The PDK used here is IHP SG13G2 with a modified .lib file: the timing, capacitance and power values were changed, while the .lef, .gds and wire RC files are unchanged. All results below are for the modified .lib, and differ from what the original PDK gives.

### config.mk
export PLATFORM = ihp-sg13g2
export DESIGN_NAME = reg64_byte_unloader_flat
export DESIGN_NICKNAME = d
export VERILOG_FILES = /design/src/rtl/reg64_byte_unloader_if.sv /design/src/rtl/reg64_byte_unloader.sv /design/src/flat_wrapper.sv
export SDC_FILE = /design/constraint.sdc
export NUM_CORES = 1
export LEC_CHECK = 0
export ABC_AREA = 1
export BUFFER_PORTS_ARGS = -buffer_cell sg13g2_buf_2
export CAP_MARGIN = 0
export CORE_ASPECT_RATIO = 0.5
export CORE_UTILIZATION = 58
export CTS_CLUSTER_DIAMETER = 30
export CTS_CLUSTER_SIZE = 7
export DETAILED_ROUTE_END_ITERATION = 8
export LIB_FILES = /design/modified/sg13g2_stdcell_typ_1p20V_25C.lib
export PLACE_DENSITY = 0.87
export SLEW_MARGIN = 20
export SYNTH_ARGS = -nofsm -noshare
export SYNTH_HDL_FRONTEND = slang
export SYNTH_SLANG_ARGS = --single-unit
export TNS_END_PERCENT = 20
### constraint.sdc
create_clock -name clk -period 3.1 [get_ports clk]
set_input_delay 0.155 -clock clk [delete_from_list [all_inputs] [get_ports clk]]
set_output_delay 0.155 -clock clk [all_outputs]
set_load 0.02 [all_outputs]
### src/rtl/reg64_byte_unloader_if.sv
// Byte-wide valid/ready stream carrying one captured word, least or most significant byte first.
interface reg64_byte_unloader_if;
    logic [7:0] dout;
    logic       dvalid;
    logic       dready;
    logic       last;

    modport master (output dout, output dvalid, output last, input dready);
    modport slave  (input dout, input dvalid, input last, output dready);
endinterface

### src/rtl/reg64_byte_unloader.sv
// Captures a K-bit register bank word on load and streams it out one byte per valid/ready
// transfer, counting fully transmitted words.
module reg64_byte_unloader #(
    parameter int unsigned K         = 64,
    parameter int unsigned MSB_FIRST = 0,
    parameter int unsigned CW        = 16
) (
    input  logic                  clk,
    input  logic                  rst_n,
    input  logic [K-1:0]          d,
    input  logic                  load,
    input  logic                  abort,
    output logic                  ready,
    output logic [CW-1:0]         word_cnt,
    reg64_byte_unloader_if.master bus
);

    localparam int unsigned N  = K / 8;
    localparam int unsigned IW = (N > 1) ? $clog2(N) : 1;
    localparam logic [IW-1:0] LastIdx = IW'(N - 1);

    typedef enum logic [0:0] {StIdle, StSend} state_e;

    state_e          state_q, state_d;
    logic [K-1:0]    shadow_q, shadow_d;
    logic [IW-1:0]   idx_q, idx_d;
    logic [CW-1:0]   cnt_q, cnt_d;
    logic [IW-1:0]   sel;

    always_ff @(posedge clk or negedge rst_n) begin
        if (!rst_n) begin
            state_q  <= StIdle;
            shadow_q <= '0;
            idx_q    <= '0;
            cnt_q    <= '0;
        end else begin
            state_q  <= state_d;
            shadow_q <= shadow_d;
            idx_q    <= idx_d;
            cnt_q    <= cnt_d;
        end
    end

    // Byte lane depends only on registered index, so nothing here sees dready.
    always_comb begin
        sel = (MSB_FIRST != 0) ? (LastIdx - idx_q) : idx_q;
    end

    always_comb begin
        state_d    = state_q;
        shadow_d   = shadow_q;
        idx_d      = idx_q;
        cnt_d      = cnt_q;
        ready      = 1'b0;
        bus.dvalid = 1'b0;
        bus.dout   = 8'h00;
        bus.last   = 1'b0;

        unique case (state_q)
            StIdle: begin
                ready = 1'b1;
                if (load) begin
                    shadow_d = d;
                    idx_d    = '0;
                    state_d  = StSend;
                end
            end
            StSend: begin
                bus.dvalid = 1'b1;
                bus.dout   = shadow_q[{sel, 3'b000} +: 8];
                bus.last   = (idx_q == LastIdx);
                // Abort wins even over the final transfer, so a cancelled word is never counted.
                if (abort) begin
                    state_d = StIdle;
                    idx_d   = '0;
                end else if (bus.dready) begin
                    if (idx_q == LastIdx) begin
                        state_d = StIdle;
                        idx_d   = '0;
                        cnt_d   = cnt_q + CW'(1);
                    end else begin
                        idx_d = idx_q + IW'(1);
                    end
                end
            end
            default: state_d = StIdle;
        endcase
    end

    assign word_cnt = cnt_q;

endmodule
### src/flat_wrapper.sv
// flat-port wrapper written by rule: the top's interface ports become plain ports
module reg64_byte_unloader_flat 
#(
    parameter int unsigned K         = 64,
    parameter int unsigned MSB_FIRST = 0,
    parameter int unsigned CW        = 16
)
  (clk, rst_n, d, load, abort, ready, word_cnt, bus_dout, bus_dvalid, bus_last, bus_dready);
  reg64_byte_unloader_if bus_i ();
  input  logic clk;
  input  logic rst_n;
  input  logic [K-1:0] d;
  input  logic load;
  input  logic abort;
  output logic ready;
  output logic [CW-1:0] word_cnt;
  output wire logic [$bits(bus_i.dout)-1:0] bus_dout;
  output wire logic [$bits(bus_i.dvalid)-1:0] bus_dvalid;
  output wire logic [$bits(bus_i.last)-1:0] bus_last;
  input wire logic [$bits(bus_i.dready)-1:0] bus_dready;
  assign bus_dout = bus_i.dout;
  assign bus_dvalid = bus_i.dvalid;
  assign bus_last = bus_i.last;
  assign bus_i.dready = bus_dready;
  reg64_byte_unloader #(.K(K), .MSB_FIRST(MSB_FIRST), .CW(CW)) u_core (.clk(clk), .rst_n(rst_n), .d(d), .load(load), .abort(abort), .ready(ready), .word_cnt(word_cnt), .bus(bus_i));
endmodule
### ihp-sg13g2_excerpts/config.mk
# From ihp-sg13g2/config.mk (excerpt)
# A value set with ?= is a default, which the design's own settings replace.
export DONT_USE_CELLS += \
sg13g2_lgcp_1 \
sg13g2_sighold \
sg13g2_slgcp_1 \
sg13g2_dfrbp_2
export IO_PLACER_V ?= Metal2
export IO_PLACER_H ?= Metal3
export CORE_MARGIN ?= 17.5
export PLACE_DENSITY ?= 0.65
export MIN_ROUTING_LAYER    ?= Metal2
export MAX_ROUTING_LAYER    ?= Metal5
### ihp-sg13g2_excerpts/tech.lef
# From ihp-sg13g2/lef/sg13g2_tech.lef (excerpt)
LAYER Metal1
  TYPE ROUTING ;
  DIRECTION HORIZONTAL ;
  PITCH 0.42 ;
  WIDTH 0.16 ;
END Metal1
LAYER Metal2
  TYPE ROUTING ;
  DIRECTION VERTICAL ;
  PITCH 0.48 ;
  WIDTH 0.20 ;
END Metal2
LAYER Metal3
  TYPE ROUTING ;
  DIRECTION HORIZONTAL ;
  PITCH 0.42 ;
  WIDTH 0.20 ;
END Metal3
LAYER Metal4
  TYPE ROUTING ;
  DIRECTION VERTICAL ;
  PITCH 0.48 ;
  WIDTH 0.20 ;
END Metal4
LAYER Metal5
  TYPE ROUTING ;
  DIRECTION HORIZONTAL ;
  PITCH 0.42 ;
  WIDTH 0.20 ;
END Metal5
# From ihp-sg13g2/lef/sg13g2_stdcell.lef (excerpt)
SITE CoreSite
  CLASS CORE ;
  SIZE 0.48 BY 3.78 ;
END CoreSite
### ihp-sg13g2_excerpts/setRC.tcl
# From ihp-sg13g2/setRC.tcl (excerpt)
# kohm/um and pF/um, for estimates until the routed wires are extracted.
set_layer_rc -layer Metal2 -resistance 2.53519E-03 -capacitance 1.69121E-04
set_layer_rc -layer Metal3 -resistance 1.54329E-03 -capacitance 1.82832E-04
set_layer_rc -layer Metal4 -resistance 6.31424E-04 -capacitance 1.66454E-04
set_layer_rc -layer Metal5 -resistance 6.84051E-04 -capacitance 8.57431E-05
set_wire_rc -signal -resistance 2.07259E-03 -capacitance 1.73072E-04
set_wire_rc -clock -resistance 2.48603E-03 -capacitance 1.44812E-04
### ihp-sg13g2_excerpts/modified/cells.lib
/* modified .lib: these are not the original PDK's values */
/* An excerpt, not the whole library; the values are the modified ones that the flow read. It holds,
   for a selection of cell families, the type with the most instances after synthesis (run 1). Some
   cells of the worst setup path after synthesis (run 1) are included. Delay tables are given for
   some arcs of that path, cut to the rows and columns near its slews and loads. Of an arc's
   conditions, only those that set its delay on the path are kept. Further tables are examples, with
   their first few index points only. Other cells, attributes and tables are omitted. */
/* /design/modified/sg13g2_stdcell_typ_1p20V_25C.lib (modified) */
library (sg13g2_stdcell_typ_1p20V_25C) {
  delay_model : table_lookup;
  capacitive_load_unit (1,pf);
  leakage_power_unit : "1pW";
  time_unit : "1ns";
  voltage_unit : "1V";
  nom_voltage : 1.2;
  power_lut_template (POWER_7x7ds1) {
    variable_1 : input_transition_time;
    variable_2 : total_output_net_capacitance;
  }
  lu_table_template (TIMING_DELAY_7x7ds1) {
    variable_1 : input_net_transition;
    variable_2 : total_output_net_capacitance;
  }
  power_lut_template (passive_POWER_7x1ds1) {
    variable_1 : input_transition_time;
  }
  cell (sg13g2_a21oi_1) {
    area : 9.072;
    cell_leakage_power : 192.321;
    pin (Y) {
      direction : "output";
      function : "!((A1*A2)+B1)";
      max_capacitance : 0.3;
      timing () {
        related_pin : "A1";
        timing_sense : negative_unate;
        timing_type : combinational;
        cell_rise (TIMING_DELAY_7x7ds1) {
          index_1 ("0.0186, 0.0966");
          index_2 ("0.001, 0.0234, 0.039");
          values ( \
            "0.0591069, 0.225166, 0.338607", \
            "0.0915362, 0.266064, 0.38004" \
          );
        }
      }
    }
    pin (A1) {
      direction : "input";
      capacitance : 0.00295364;
    }
    pin (A2) {
      direction : "input";
      capacitance : 0.0029885;
    }
    pin (B1) {
      direction : "input";
      capacitance : 0.00282072;
    }
  }
  cell (sg13g2_and3_1) {
    area : 12.7008;
    cell_leakage_power : 305.057;
    pin (X) {
      direction : "output";
      function : "(A*B*C)";
      max_capacitance : 0.3;
      timing () {
        related_pin : "A";
        timing_sense : positive_unate;
        timing_type : combinational;
        cell_rise (TIMING_DELAY_7x7ds1) {
          index_1 ("0.0186, 0.0966, 0.174");
          index_2 ("0.001, 0.0234, 0.039");
          values ( \
            "0.14474, 0.266468, 0.337248", \
            "0.195937, 0.318487, 0.389731", \
            "0.233207, 0.358228, 0.429508" \
          );
        }
      }
    }
    pin (A) {
      direction : "input";
      capacitance : 0.00210465;
    }
    pin (B) {
      direction : "input";
      capacitance : 0.00208696;
    }
    pin (C) {
      direction : "input";
      capacitance : 0.00209366;
    }
  }
  cell (sg13g2_buf_1) {
    area : 7.2576;
    cell_leakage_power : 229.459;
    pin (X) {
      direction : "output";
      function : "A";
      max_capacitance : 0.3;
      timing () {
        related_pin : "A";
        timing_sense : positive_unate;
        timing_type : combinational;
        cell_rise (TIMING_DELAY_7x7ds1) {
          index_1 ("0.0186, 0.0966");
          index_2 ("0.001, 0.0234");
          values ( \
            "0.0705753, 0.163747", \
            "0.117824, 0.211904" \
          );
        }
      }
    }
    pin (A) {
      direction : "input";
      capacitance : 0.00235393;
    }
  }
  cell (sg13g2_dfrbpq_1) {
    area : 48.9888;
    cell_leakage_power : 791.3;
    pin (Q) {
      direction : "output";
      function : "IQ";
      max_capacitance : 0.3;
      timing () {
        related_pin : "CLK";
        timing_sense : non_unate;
        timing_type : rising_edge;
        cell_rise (TIMING_DELAY_7x7ds1) {
          index_1 ("0.0186, 0.0966, 0.174");
          index_2 ("0.039, 0.0648");
          values ( \
            "0.262223, 0.333375", \
            "0.300103, 0.3709", \
            "0.325384, 0.39617" \
          );
        }
      }
    }
    pin (CLK) {
      direction : "input";
      capacitance : 0.00268659;
      internal_power () {
        rise_power (passive_POWER_7x1ds1) {
          index_1 ("0.0186, 0.0966, 0.174");
          values ( \
            "0.0125934, 0.012153, 0.0121831" \
          );
        }
      }
    }
    pin (D) {
      direction : "input";
      capacitance : 0.00137703;
    }
    pin (RESET_B) {
      direction : "input";
      capacitance : 0.00493406;
    }
    ff (IQ,IQN) {
      clear : "RESET_B'";
      clocked_on : "CLK";
      next_state : "D";
    }
  }
  cell (sg13g2_inv_1) {
    area : 5.4432;
    cell_leakage_power : 115.296;
    pin (Y) {
      direction : "output";
      function : "!(A)";
      max_capacitance : 0.3;
    }
    pin (A) {
      direction : "input";
      capacitance : 0.00275275;
    }
  }
  cell (sg13g2_inv_4) {
    area : 10.8864;
    pin (Y) {
      direction : "output";
      function : "!(A)";
      max_capacitance : 1.2;
      timing () {
        related_pin : "A";
        timing_sense : negative_unate;
        timing_type : combinational;
        cell_fall (TIMING_DELAY_7x7ds1) {
          index_1 ("0.0966, 0.174");
          index_2 ("0.001, 0.0936");
          values ( \
            "0.0428536, 0.157687", \
            "0.0535114, 0.20318" \
          );
        }
      }
    }
    pin (A) {
      direction : "input";
      capacitance : 0.0107723;
    }
  }
  cell (sg13g2_mux2_1) {
    area : 18.144;
    cell_leakage_power : 335.021;
    pin (X) {
      direction : "output";
      function : "(!S*A0)+(S*A1)";
      max_capacitance : 0.3;
      timing () {
        related_pin : "A0";
        timing_sense : positive_unate;
        timing_type : combinational;
        cell_rise (TIMING_DELAY_7x7ds1) {
          index_1 ("0.0186, 0.0966, 0.174");
          index_2 ("0.001, 0.0234, 0.039");
          values ( \
            "0.087094, 0.164946, 0.213881", \
            "0.126244, 0.204463, 0.253504", \
            "0.152886, 0.232089, 0.281288" \
          );
        }
      }
      internal_power () {
        related_pin : "S";
        rise_power (POWER_7x7ds1) {
          index_1 ("0.0186, 0.0966");
          index_2 ("0.001, 0.0234, 0.039");
          values ( \
            "0.0158843, 0.0165504, 0.0165985", \
            "0.0157245, 0.0163568, 0.016459" \
          );
        }
      }
    }
    pin (A0) {
      direction : "input";
      capacitance : 0.002002;
    }
    pin (A1) {
      direction : "input";
      capacitance : 0.00207692;
    }
    pin (S) {
      direction : "input";
      capacitance : 0.00363622;
    }
  }
  cell (sg13g2_nand2_1) {
    area : 7.2576;
    cell_leakage_power : 167.366;
    pin (Y) {
      direction : "output";
      function : "!(A*B)";
      max_capacitance : 0.3;
      timing () {
        related_pin : "A";
        timing_sense : negative_unate;
        timing_type : combinational;
        cell_fall (TIMING_DELAY_7x7ds1) {
          index_1 ("0.0186, 0.0966");
          index_2 ("0.001, 0.0234, 0.039");
          values ( \
            "0.0310538, 0.127866, 0.193519", \
            "0.0545191, 0.170567, 0.237082" \
          );
        }
      }
      internal_power () {
        related_pin : "B";
        rise_power (POWER_7x7ds1) {
          index_1 ("0.0186, 0.0966, 0.174");
          index_2 ("0.001, 0.0234");
          values ( \
            "0.0030115, 0.00323927", \
            "0.00277598, 0.00302911", \
            "0.00295559, 0.00293391" \
          );
        }
      }
    }
    pin (A) {
      direction : "input";
      capacitance : 0.00219331;
    }
    pin (B) {
      direction : "input";
      capacitance : 0.00226337;
    }
  }
  cell (sg13g2_nor2b_1) {
    area : 9.072;
    cell_leakage_power : 191.479;
    pin (Y) {
      direction : "output";
      function : "!(A+!B_N)";
      max_capacitance : 0.3;
    }
    pin (A) {
      direction : "input";
      capacitance : 0.00213414;
    }
    pin (B_N) {
      direction : "input";
      capacitance : 0.00165413;
    }
  }
  cell (sg13g2_nor2b_2) {
    area : 12.7008;
    pin (Y) {
      direction : "output";
      function : "!(A+!B_N)";
      max_capacitance : 0.6;
      timing () {
        related_pin : "A";
        timing_sense : negative_unate;
        timing_type : combinational;
        cell_rise (TIMING_DELAY_7x7ds1) {
          index_1 ("0.0966, 0.174");
          index_2 ("0.001, 0.0468");
          values ( \
            "0.0636186, 0.250781", \
            "0.076512, 0.292419" \
          );
        }
      }
    }
    pin (A) {
      direction : "input";
      capacitance : 0.0041403;
    }
    pin (B_N) {
      direction : "input";
      capacitance : 0.00195674;
    }
  }
  cell (sg13g2_o21ai_1) {
    area : 9.072;
    cell_leakage_power : 219.087;
    pin (Y) {
      direction : "output";
      function : "!((A1+A2)*B1)";
      max_capacitance : 0.3;
      timing () {
        related_pin : "A1";
        timing_sense : negative_unate;
        timing_type : combinational;
        cell_rise (TIMING_DELAY_7x7ds1) {
          index_1 ("0.0186, 0.0966");
          index_2 ("0.001, 0.0234");
          values ( \
            "0.0862255, 0.288479", \
            "0.122999, 0.330281" \
          );
        }
      }
    }
    pin (A1) {
      direction : "input";
      capacitance : 0.00374242;
    }
    pin (A2) {
      direction : "input";
      capacitance : 0.00370807;
    }
    pin (B1) {
      direction : "input";
      capacitance : 0.00356269;
    }
  }
  cell (sg13g2_xnor2_1) {
    area : 14.5152;
    cell_leakage_power : 520.028;
    pin (Y) {
      direction : "output";
      function : "!(A^B)";
      max_capacitance : 0.3;
      timing () {
        related_pin : "B";
        timing_sense : positive_unate;
        timing_type : combinational;
        when : "A";
        cell_fall (TIMING_DELAY_7x7ds1) {
          index_1 ("0.0186, 0.0966");
          index_2 ("0.001, 0.0234");
          values ( \
            "0.0956801, 0.217043", \
            "0.138264, 0.262836" \
          );
        }
      }
    }
    pin (A) {
      direction : "input";
      capacitance : 0.00432878;
    }
    pin (B) {
      direction : "input";
      capacitance : 0.003918;
    }
  }
}
The following results are with the modified .lib, not the original.
# [Use of the excerpt's cells after synthesis (run 1)]
[synth_cells_by_type] cell="dfrbpq_1" n=84 total_area_um2=4115.1
[synth_cells_by_type] cell="mux2_1" n=69 total_area_um2=1251.9
[synth_cells_by_type] cell="nand2_1" n=27 total_area_um2=196.0
[synth_cells_by_type] cell="inv_1" n=15 total_area_um2=81.6
[synth_cells_by_type] cell="buf_1" n=14 total_area_um2=101.6
[synth_cells_by_type] cell="xnor2_1" n=10 total_area_um2=145.2
[synth_cells_by_type] cell="a21oi_1" n=9 total_area_um2=81.6
[synth_cells_by_type] cell="nor2b_1" n=9 total_area_um2=81.6
[synth_cells_by_type] cell="and3_1" n=4 total_area_um2=50.8
[synth_cells_by_type] cell="o21ai_1" n=3 total_area_um2=27.2
[synth_cells_by_type] cell="nor2b_2" n=2 total_area_um2=25.4
[synth_cells_by_type] cell="inv_4" n=2 total_area_um2=21.8
[synth_cells_by_type] cell="types not in the excerpt (13)" n=82 total_area_um2=836.4
[synth_cells_by_type] cell="all cells" n=330 total_area_um2=7016.2

# [Slew, load and delay along the worst setup path after synthesis (run 1)]
# No wires, ideal clock.
[synth_launch] kind="register -> register" launch_clock_arrival_ns=0.0000
[synth_arcs] cell="dfrbpq_1" arc="CLK -> Q" edge_in_out="rise -> rise" in_slew_ns=0.0000 fanout=6 output_load_pF=0.0395 arc_delay_ns=0.2546 t_out_ns=0.2546
[synth_arcs] cell="inv_4" arc="A -> Y" edge_in_out="rise -> fall" in_slew_ns=0.1660 fanout=9 output_load_pF=0.0376 arc_delay_ns=0.1101 t_out_ns=0.3648
[synth_arcs] cell="nor2_1" arc="B -> Y" edge_in_out="fall -> rise" in_slew_ns=0.0797 fanout=4 output_load_pF=0.0130 arc_delay_ns=0.1607 t_out_ns=0.5255
[synth_arcs] cell="nand2_2" arc="A -> Y" edge_in_out="rise -> fall" in_slew_ns=0.1622 fanout=2 output_load_pF=0.0069 arc_delay_ns=0.0793 t_out_ns=0.6048
[synth_arcs] cell="nor2_2" arc="B -> Y" edge_in_out="fall -> rise" in_slew_ns=0.0586 fanout=4 output_load_pF=0.0092 arc_delay_ns=0.0857 t_out_ns=0.6905
[synth_arcs] cell="nand3_1" arc="A -> Y" edge_in_out="rise -> fall" in_slew_ns=0.0770 fanout=2 output_load_pF=0.0079 arc_delay_ns=0.1110 t_out_ns=0.8015
[synth_arcs] cell="nor2b_2" arc="A -> Y" edge_in_out="fall -> rise" in_slew_ns=0.1021 fanout=3 output_load_pF=0.0084 arc_delay_ns=0.0953 t_out_ns=0.8968
[synth_arcs] cell="nand4_1" arc="A -> Y" edge_in_out="rise -> fall" in_slew_ns=0.0830 fanout=2 output_load_pF=0.0079 arc_delay_ns=0.1400 t_out_ns=1.0368
[synth_arcs] cell="nor2b_2" arc="A -> Y" edge_in_out="fall -> rise" in_slew_ns=0.1374 fanout=2 output_load_pF=0.0062 arc_delay_ns=0.0936 t_out_ns=1.1304
[synth_arcs] cell="nand2_1" arc="A -> Y" edge_in_out="rise -> fall" in_slew_ns=0.0792 fanout=1 output_load_pF=0.0039 arc_delay_ns=0.0638 t_out_ns=1.1942
[synth_arcs] cell="xnor2_1" arc="B -> Y" edge_in_out="fall -> fall" in_slew_ns=0.0482 fanout=1 output_load_pF=0.0014 arc_delay_ns=0.1139 t_out_ns=1.3081
[synth_path_end] arrival_time_ns=1.3081 required_time_ns=2.9720 path_slack_ns=1.6639

The following results are with the modified .lib, not the original.
==> out/qor.yml, run 1 <==
critical_path.slowest_cell: "buf_1"
grt.overflow.total: 0
num_antenna_cells: 0
taps: 0
layout_common_cells: "buf_2, dfrbpq_1, mux2_1"
final_nets: 599
firstDrtPassIters: 4
crit_chain: "inv_1 > buf_1 > buf_1 > nand3_1 > nand3_1 > and3_1 > buf_2"
cts_inserted_buffers: 17
dr_wl_metal4_um: 1440
fp.dieH_um: 112.8
failed_checks: "fanout limit"
port_buffers: 95
cp.arrival_ps: 2210
status: "finished with violations"
setup_viol: 0
slew_headroom_pct: 83.75
start_util_pct: 59.86
route.detailed.drc: 0
yosys_warnings: 1
finalHoldViolCount: 0
netlist_area_mm2: 0.007016
wl_per_cell_um: 33.90
drive_above_1_share_pct: 22.41
report.final.slew_viol_count: 0
post-route-min-period_ps: 2363
clock.fmax_mhz: 423.2
cp_top_family: "buffers and inverters"
grt_max_degree: 17
ys_seq_area_share_pct: 58.65
ys_ff_latch: 84
dr_wl_metal3_um: 7865
dieArea_mm2: 0.02149
synth.distinct_cells: 25
grt_use_total_pct: 11.71
clk_pin_slew_ps: 50
drtAntennaViolNets: 0
final_common_cell: "buf_2"
synth_fp_nets: 399
antenna_found_initial: 0
vias: 3487
rows: 20
startpoint_type: "flop"
cts-root-buf: "buf_8"
gp_congestion: 0.5651
cp_max_fo: 8
rsz0062_at_grt: "false"
drv_fanout: 1
cp-end-kind: "output pin"
leakage_nw: 371.3
core-area_mm2: 0.01172
ys.flop_type: "dfrbpq_1"
drtIter0Drc: 276
grt_pass1_wl_um: 27330
wl_metal2_um: 8976
slowest_delay_ps: 350
ir_worst_vdd_mv: 3.346
hpwl_um: 11220
first_global_vias: 3658
crit_type: "flop to output pin"
die_x_um: 190.5
worstMarginPinSlew_ps: 407.4
clock_sinks: 84
cts-resized-gates: 0
p_per_area_mw_per_mm2: 432.6
critical_path_required_ps: 2940
period_share_pct: 76.23
drt-total-wl_um: 18300
netlist_instances: 330
maxCapViolCount: 0
cts_tree: "done"
hold_slack_ps: 56.93
vias_per_cell: 6.457
min_path_type: "input port to flop"
insertion_delay_ps: 450
htree_num_levels: 4
critPathBufInv: 4
io_pins: 96
clock_skew_ps: 9.129
areaGrowthSynthToFinish_pct: 41.12
clock_path_buffers: 2
syn_area_per_cell_um2: 21.26
final.setup.tns_ps: 0
-- synthesized netlist by cell type, types with 3 or more instances --
cell type / instances / area, µm²
dfrbpq_1: 84 / 4115
a21o_1: 5 / 63.50
nor2b_1: 9 / 81.65
nand2_2: 3 / 32.66
nand2_1: 27 / 196.0
nor3_1: 7 / 63.50
and3_1: 4 / 50.80
xor2_1: 3 / 43.55
xnor2_1: 10 / 145.2
buf_1: 14 / 101.6
mux2_1: 69 / 1252
inv_1: 15 / 81.65
nand2b_1: 18 / 163.3
nor2_1: 9 / 65.32
nand4_1: 7 / 76.20
o21ai_1: 3 / 27.22
a21oi_1: 9 / 81.65
a221oi_1: 6 / 87.09
nand3_1: 18 / 163.3
-- power by group --
group | total [mW] | internal, mW | switching, mW
combinational | 0.842 | 0.512 | 0.330
clock | 1.41 | 1.04 | 0.369
sequential | 2.03 | 1.94 | 0.0908
total | 4.28 | 3.49 | 0.790
-- worst min-delay path: cells and delay by family --
family | cells | cell delay, ps
AO/OA/AOI/OAI | 1 | 130
buffers and inverters | 1 | 80
AND/OR/NAND/NOR | 1 | 90
-- registers in the layout (all words and copies together), names as in the netlist --
| register | cells |
|---|---|
| u_core.idx_q | 3 |
| u_core.state_q | 1 |
| u_core.shadow_q | 64 |
| u_core.word_cnt | 16 |
-- stage by stage --
step	cells	area, µm²	total power [mW]	setup WS, ps	utilization [%]
after floorplan	330	7016	2.528	1664	-
after global placement	445	8009	2.715	1471	68.33
after detailed placement	445	8009	2.742	1335	68.33
after CTS	540	9901	4.214	894.4	84.47
after global routing	540	9901	4.395	660.4	84.47
final	540	9901	4.284	736.8	84.47
-- routing by layer --
layer,vias up,GRT usage (%),part of all wire [%]
Metal1,1624,-,-
Metal2,1634,29.75,49
Metal3,225,17.91,43
Metal4,4,0.8896,7.9
Metal5,-,0,0.11
-- worst paths after layout --
path / end / start / cells past startpoint / slack, ps
worst min register to register: u_core.word_cnt[3] / u_core.word_cnt[3] / 1 / 320
worst min-delay path: u_core.idx_q[2] / load / 3 / 60
max in group asynchronous: u_core.shadow_q[26] / rst_n / 5 / 1490
min in group asynchronous: u_core.word_cnt[12] / rst_n / 2 / 520
worst max register to register: u_core.word_cnt[11] / u_core.idx_q[0] / 11 / 1170
worst max-delay path: bus_dout[4] / u_core.idx_q[1] / 7 / 740
-- cells by family after synthesis --
logic type	count (synthesis)	share of synthesized area (%)
and+or+nand+nor	107	13.55
DFF	84	58.65
muxes	69	17.84
buffers and inverters	32	3.258
AOI/OAI and AO/OA	25	4.007
xor gates and xnor gates	13	2.689
-- final cells by class --
class                      count  area (µm²)
clock buffer                  17       749.3
clock inverter                12       65.32
fill                         330        1820
multi-input combinational    214        2673
sequential                    84        4115
timing repair buffer         196        2195
inverter                      17       103.4
-- timing repair --
item / 4_1_cts / 5_1_grt
endpoints found under the hold margin: 70 / 0
setup buffers: 0 / 0
hold buffers: 66 / 0
Power figures use the tool's default switching activity.
==> run 2, diff against run 1 <==
Settings changed: CORE_UTILIZATION 58 to 49, PLACE_DENSITY 0.87 to 0.78.
Clock period 3.1 ns to 2.15 ns, I/O delays scaled along.
The following results are with the modified .lib, not the original.
==> out/qor.yml, run 2 (synthesis results as in run 1) <==
status: "finished with violations"  # unchanged
p_per_area_mw_per_mm2: 607.1  # was 432.6 mW/mm²
drive_above_1_share_pct: 22.52  # was 22.41%
cp.arrival_ps: 1920  # was 2210 ps
clk_pin_slew_ps: 50  # about the same
drtAntennaViolNets: 0  # unchanged
drt-total-wl_um: 16670  # was 18,300 µm
regMostFlops: "u_core.shadow_q"  # unchanged
p_int_mw: 5.054  # was 3.493 mW
final_nets: 614  # was 599
ir_worst_vdd_mv: 5.616  # was 3.346 mV
largest_register_ff_count: 64  # unchanged
vias_per_cell: 5.914  # was 6.457
core-area_mm2: 0.01405  # was 0.01172 mm²
first_global_vias: 3499  # was 3,658
preCtsSetupSlack_ps: 450.5  # was 1335 ps
period_share_pct: 94.50
grt_pass1_wl_um: 25160  # was 27,330 µm
switchingPower_mw: 1.062  # was 790.1 µW
num_antenna_cells: 0  # unchanged
finalHoldViolCount: 0  # unchanged
pwr-share-clk_pct: 33.0  # about the same
cp-end-kind: "output pin"  # unchanged
taps: 0  # unchanged
failed_checks: "fanout limit"  # unchanged
report.final.slew_viol_count: 0  # unchanged
clock_sinks: 84  # unchanged
final.setup.tns_ps: 0  # unchanged
vias: 3282  # was 3,487
power_frac_seq_pct: 47.8  # was 47.4%
grt_use_total_pct: 9.418  # was 11.71%
clock_path_buffers: 2  # unchanged
critical_path.slowest_cell: "dfrbpq_1"  # was buf_1
wl_per_cell_um: 30.03  # was 33.90 µm
slew_headroom_pct: 87.44  # was 83.75%
start_util_pct: 49.94  # was 59.86%
cts_tree: "done"  # unchanged
clock.fmax_mhz: 492.2
grt.overflow.total: 0  # unchanged
htree_num_levels: 4  # unchanged
swShare_pct: 17.36  # was 18.44%
setup_viol: 0  # unchanged
clock_skew_ps: 6.116  # was 9.129 ps
route.detailed.drc: 0  # unchanged
fp.dieH_um: 119.6  # was 112.8 µm
drtIter0Drc: 259  # was 276
firstDrtPassIters: 4  # unchanged
final_cell_area_mm2: 0.01008  # was 0.009901 mm²
maxCapViolCount: 0  # unchanged
post-route-min-period_ps: 2032
cp_common_cell: "buf_1"
fin_cells: 555  # was 540
layout_common_cells: "buf_2, dfrbpq_1, mux2_1, dlygate4sd3_1, buf_1"  # was buf_2, dfrbpq_1, mux2_1
final_common_cell: "buf_2"  # unchanged
areaGrowthSynthToFinish_pct: 43.60  # was 41.12%
cp_max_fo: 8  # unchanged
rows: 22  # was 20
leakage_nw: 534.1  # was 371.3 nW
grt_max_degree: 17  # unchanged
placed_area_mm2: 0.008109  # was 0.008009 mm²
gp_congestion: 0.5462  # was 0.5651
crit_chain: "inv_1 > nor2_2 > buf_1 > buf_1 > nand2_1 > nand4_1 > and3_1 > buf_2"  # was inv_1 > buf_1 > buf_1 > nand3_1 > nand3_1 > and3_1 > buf_2
hold_slack_ps: 318.5  # was 56.93 ps
port_buffers: 95  # unchanged
insertion_delay_ps: 450  # about the same
dieArea_mm2: 0.02443  # was 0.02149 mm²
hpwl_um: 11130  # was 11,220 µm
finalWorstSetupSlack_ps: 118.3  # was 736.8 ps
io_pins: 96  # unchanged
antenna_found_initial: 0  # unchanged
dp.cells: 454  # was 445
critical_path_required_ps: 2040  # was 2940 ps
cts_inserted_buffers: 17  # unchanged
p_comb_share_pct: 19.2  # was 19.7%
critPathBufInv: 4  # unchanged
startpoint_type: "flop"  # unchanged
slowest_delay_ps: 230  # was 350 ps
drv_fanout: 1  # unchanged
cp_top_family: "buffers and inverters"  # unchanged
cts-root-buf: "buf_8"  # unchanged
die_x_um: 204.2  # was 190.5 µm
crit_type: "flop to output pin"  # unchanged
min_path_type: "flop to flop"  # was input port to flop
worstMarginPinSlew_ps: 315.0  # was 407.4 ps
## run 2: path summary, 6_finish.rpt
check / startpoint / end / slack [ps] / depth (start not counted)
worst max-delay path: u_core.idx_q[1] / bus_dout[7] / 120 / 8
worst min-delay path: u_core.word_cnt[3] / u_core.word_cnt[3] / 320 / 1
worst max register to register: u_core.state_q / u_core.word_cnt[11] / 430 / 10
worst min register to register: u_core.word_cnt[3] / u_core.word_cnt[3] / 320 / 1
max in group asynchronous: rst_n / u_core.word_cnt[9] / 650 / 6
min in group asynchronous: rst_n / u_core.shadow_q[1] / 510 / 2
## run 2: power groups by stage
stage / logic, mW / registers (mW) / clock network (mW)
floorplan: 0.763 / 2.88 / 0
global placement: 1.02 / 2.93 / 0
detailed placement: 1.03 / 2.93 / 0
CTS: 1.14 / 2.91 / 2.03
global route: 1.25 / 2.94 / 2.10
finish: 1.17 / 2.92 / 2.02
## run 2: layer usage
metal	track usage, %	routed length (µm)	up-vias
Metal1	-	-	1656
Metal2	23.90	8568	1484
Metal3	14.42	7173	139
Metal4	0.6830	900	3
Metal5	0	24	-
## run 2: repair_timing
| action | 4_1_cts | 5_1_grt |
|---|---|---|
| hold buffers | 69 | 0 |
| endpoints found under the hold margin | 70 | 0 |
| setup buffers | 0 | 3 |
| gates resized for setup | 1 | 0 |
| pin swaps | 0 | 1 |
| setup endpoints to repair | 1 | 5 |
## run 2: final cells by class
type / instances / area [µm²]
sequential: 84 / 4115
clock buffer: 17 / 749.3
multi-input combinational: 214 / 2676
clock inverter: 12 / 65.32
fill: 549 / 3975
inverter: 17 / 103.4
timing repair buffer: 211 / 2366
## run 2: stage by stage
stage / util (%) / power (mW)
5_1_grt: 71.71 / 6.294
3_5_place_dp: 57.71 / 3.967
3_3_place_gp: 57.66 / 3.951
4_1_cts: 71.55 / 6.078
6_report: 71.71 / 6.117
2_1_floorplan: - / 3.644
## run 2: worst register-to-register path: cells and delay by family, from the launching register on
family / cells / stage delay (ps)
buffers and inverters: 1 / 60
flip-flops: 1 / 250
XOR/XNOR: 1 / 120
AND/OR/NAND/NOR: 8 / 1160
==> run 3, diff against run 2 <==
Settings changed: REMOVE_ABC_BUFFERS from default to 1.
The following results are with the modified .lib, not the original.
==> out/qor.yml, run 3 (synthesis results as in run 1) <==
wl_metal2_um: 8023  # was 8568 µm
power_frac_seq_pct: 48.1  # was 47.8%
r2r_start: "u_core.state_q"  # unchanged
clock_path_buffers: 2  # unchanged
grt_pass1_wl_um: 23310  # was 25,160 µm
dieArea_mm2: 0.02443  # unchanged
firstDrtPassIters: 5  # was 4
cp.arrival_ps: 1910  # was 1920 ps
num_antenna_cells: 0  # unchanged
worstMarginPinSlew_ps: 338.5  # was 315.0 ps
start_util_pct: 49.94  # unchanged
grt_use_total_pct: 8.526  # was 9.418%
grtUsagemetal2_pct: 22.52  # was 23.90%
clk_pin_slew_ps: 50  # about the same
p_comb_share_pct: 18.7  # was 19.2%
dr_wl_metal4_um: 1007  # was 900 µm
htree_num_levels: 4  # unchanged
cts_tree: "done"  # unchanged
crit_chain: "inv_1 > nor2_2 > buf_4 > nand2_1 > nand4_1 > and3_1 > buf_2"  # was inv_1 > nor2_2 > buf_1 > buf_1 > nand2_1 > nand4_1 > and3_1 > buf_2
clock_skew_ps: 3.584  # was 6.116 ps
critical_path_required_ps: 2040  # about the same
slowest_delay_ps: 260  # was 230 ps
critical_path.slowest_cell: "buf_4"  # was dfrbpq_1
status: "finished with violations"  # unchanged
register_area_mm2: 0.004115  # unchanged
grt_busiest_layer: "Metal2"  # unchanged
vias_per_cell: 5.958  # was 5.914
drtIter0Drc: 224  # was 259
cts_inserted_buffers: 17  # unchanged
leakage_nw: 533.3  # was 534.1 nW
rsz0062_at_grt: "true"
layout_common_cells: "buf_2, dfrbpq_1, mux2_1"  # was buf_2, dfrbpq_1, mux2_1, dlygate4sd3_1, buf_1
largest_register_ff_count: 64  # unchanged
drv_fanout: 1  # unchanged
maxCapViolCount: 0  # unchanged
drt-total-wl_um: 15230  # was 16,670 µm
io_pins: 96  # unchanged
core-area_mm2: 0.01405  # unchanged
grt_use_metal3_pct: 12.54  # was 14.42%
ir_worst_vdd_mv: 5.311  # was 5.616 mV
die_x_um: 204.2  # unchanged
final_nets: 604  # was 614
multi_input_area_mm2: 0.002676  # unchanged
min_path_type: "input port to async pin"  # was flop to flop
clock.fmax_mhz: 494.5  # was 492.2 MHz
pwr-share-clk_pct: 33.2  # was 33.0%
vias: 3247  # was 3,282
cp-end-kind: "output pin"  # unchanged
period_share_pct: 94.05  # was 94.50%
startpoint_type: "flop"  # unchanged
swShare_pct: 16.60  # was 17.36%
switchingPower_mw: 1.004  # was 1.062 mW
grt_max_degree: 17  # unchanged
p_int_mw: 5.043  # was 5.054 mW
taps: 0  # unchanged
grt.overflow.total: 0  # unchanged
crit_type: "flop to output pin"  # unchanged
drive_above_1_share_pct: 22.57  # was 22.52%
slew_headroom_pct: 86.50  # was 87.44%
wl_per_cell_um: 27.95  # was 30.03 µm
clock_sinks: 84  # unchanged
cp_max_fo: 8  # unchanged
report.final.slew_viol_count: 0  # unchanged
finalHoldViolCount: 0  # unchanged
first_global_vias: 3360  # was 3,499
finalPower_mw: 6.048  # was 6.117 mW
port_buffers: 95  # unchanged
r2r-end: "u_core.shadow_q[40]"  # was u_core.word_cnt[11]
rr_worst_depth: 6  # was 10
reg2reg_slack_ps: 410  # was 430 ps
drtAntennaViolNets: 0  # unchanged
p_per_area_mw_per_mm2: 606.8  # was 607.1 mW/mm²
regMostFlops: "u_core.shadow_q"  # unchanged
dr_wl_metal3_um: 6202  # was 7173 µm
hpwl_um: 10110  # was 11,130 µm
gp_congestion: 0.4947  # was 0.5462
rows: 22  # unchanged
hold_slack_ps: 166.5  # was 318.5 ps
cts-root-buf: "buf_8"  # unchanged
fp.dieH_um: 119.6  # unchanged
insertion_delay_ps: 450  # about the same
nFillCells: 565  # was 549
post-route-min-period_ps: 2022  # was 2032 ps
route.detailed.drc: 0  # unchanged
use_metal4_pct: 0.4363  # was 0.6830%
setup_viol: 0  # unchanged
areaGrowthSynthToFinish_pct: 42.05  # was 43.60%
final_common_cell: "buf_2"  # unchanged
antenna_found_initial: 0  # unchanged
failed_checks: "fanout limit"  # unchanged
==> run 3: metrics by stage <==
stage	TNS [ps]	area, µm²	worst slack (ps)	std cells	util, %
6_report	0	9967	127.9	545	70.93
3_5_place_dp	0	8029	487.7	448	57.14
4_1_cts	0	9957	119.4	545	70.87
3_3_place_gp	0	8029	551.0	448	57.14
5_1_grt	-31.95	9967	-19.71	545	70.93
2_1_floorplan	0	6891	289.5	315	-
==> run 3: worst max path at each step <==
| stage | startpoint | endpoint | slack [ps] | cells after the start |
|---|---|---|---|---|
| finish | u_core.idx_q[1] | bus_dout[7] | 130 | 7 |
| CTS | u_core.idx_q[1] | bus_dout[7] | 120 | 7 |
| floorplan | u_core.state_q | u_core.shadow_q[0] | 290 | 3 |
| global route | u_core.idx_q[1] | bus_dout[7] | -20 | 7 |
| global placement | u_core.state_q | u_core.shadow_q[32] | 550 | 6 |
| detailed placement | u_core.idx_q[1] | bus_dout[7] | 490 | 7 |
==> run 3: worst max-delay path: cells and delay by family (launching register included) <==
family / cells / cell delay [ps]
flip-flops: 1 / 220
buffers and inverters: 3 / 620
AND/OR/NAND/NOR: 4 / 620
==> run 3: area by class of cell <==
cell class	instances	share of cell area [%]
clock inverter	12	0.6554
multi-input combinational	214	26.85
timing repair buffer	201	22.65
sequential	84	41.29
inverter	17	1.038
clock buffer	17	7.519
==> run 3: timing repair <==
item	in CTS	in global routing
endpoints found under the setup margin	1	5
hold buffers	68	0
setup buffers	0	0
gates resized for setup	1	3
endpoints found under the hold margin	68	0
==> run 3: power groups by stage <==
| stage | clock network, mW | registers, mW | logic, mW |
|---|---|---|---|
| after floorplan | 0 | 2.90 | 0.745 |
| after global placement | 0 | 2.93 | 0.979 |
| after detailed placement | 0 | 2.93 | 0.988 |
| after CTS | 2.03 | 2.90 | 1.09 |
| after global routing | 2.09 | 2.93 | 1.20 |
| final | 2.01 | 2.91 | 1.13 |
==> run 3: metal layers <==
layer	share of wire [%]	vias to the layer above
Metal5	0	-
Metal4	6.6	0
Metal3	41	147
Metal2	53	1477
Metal1	-	1623
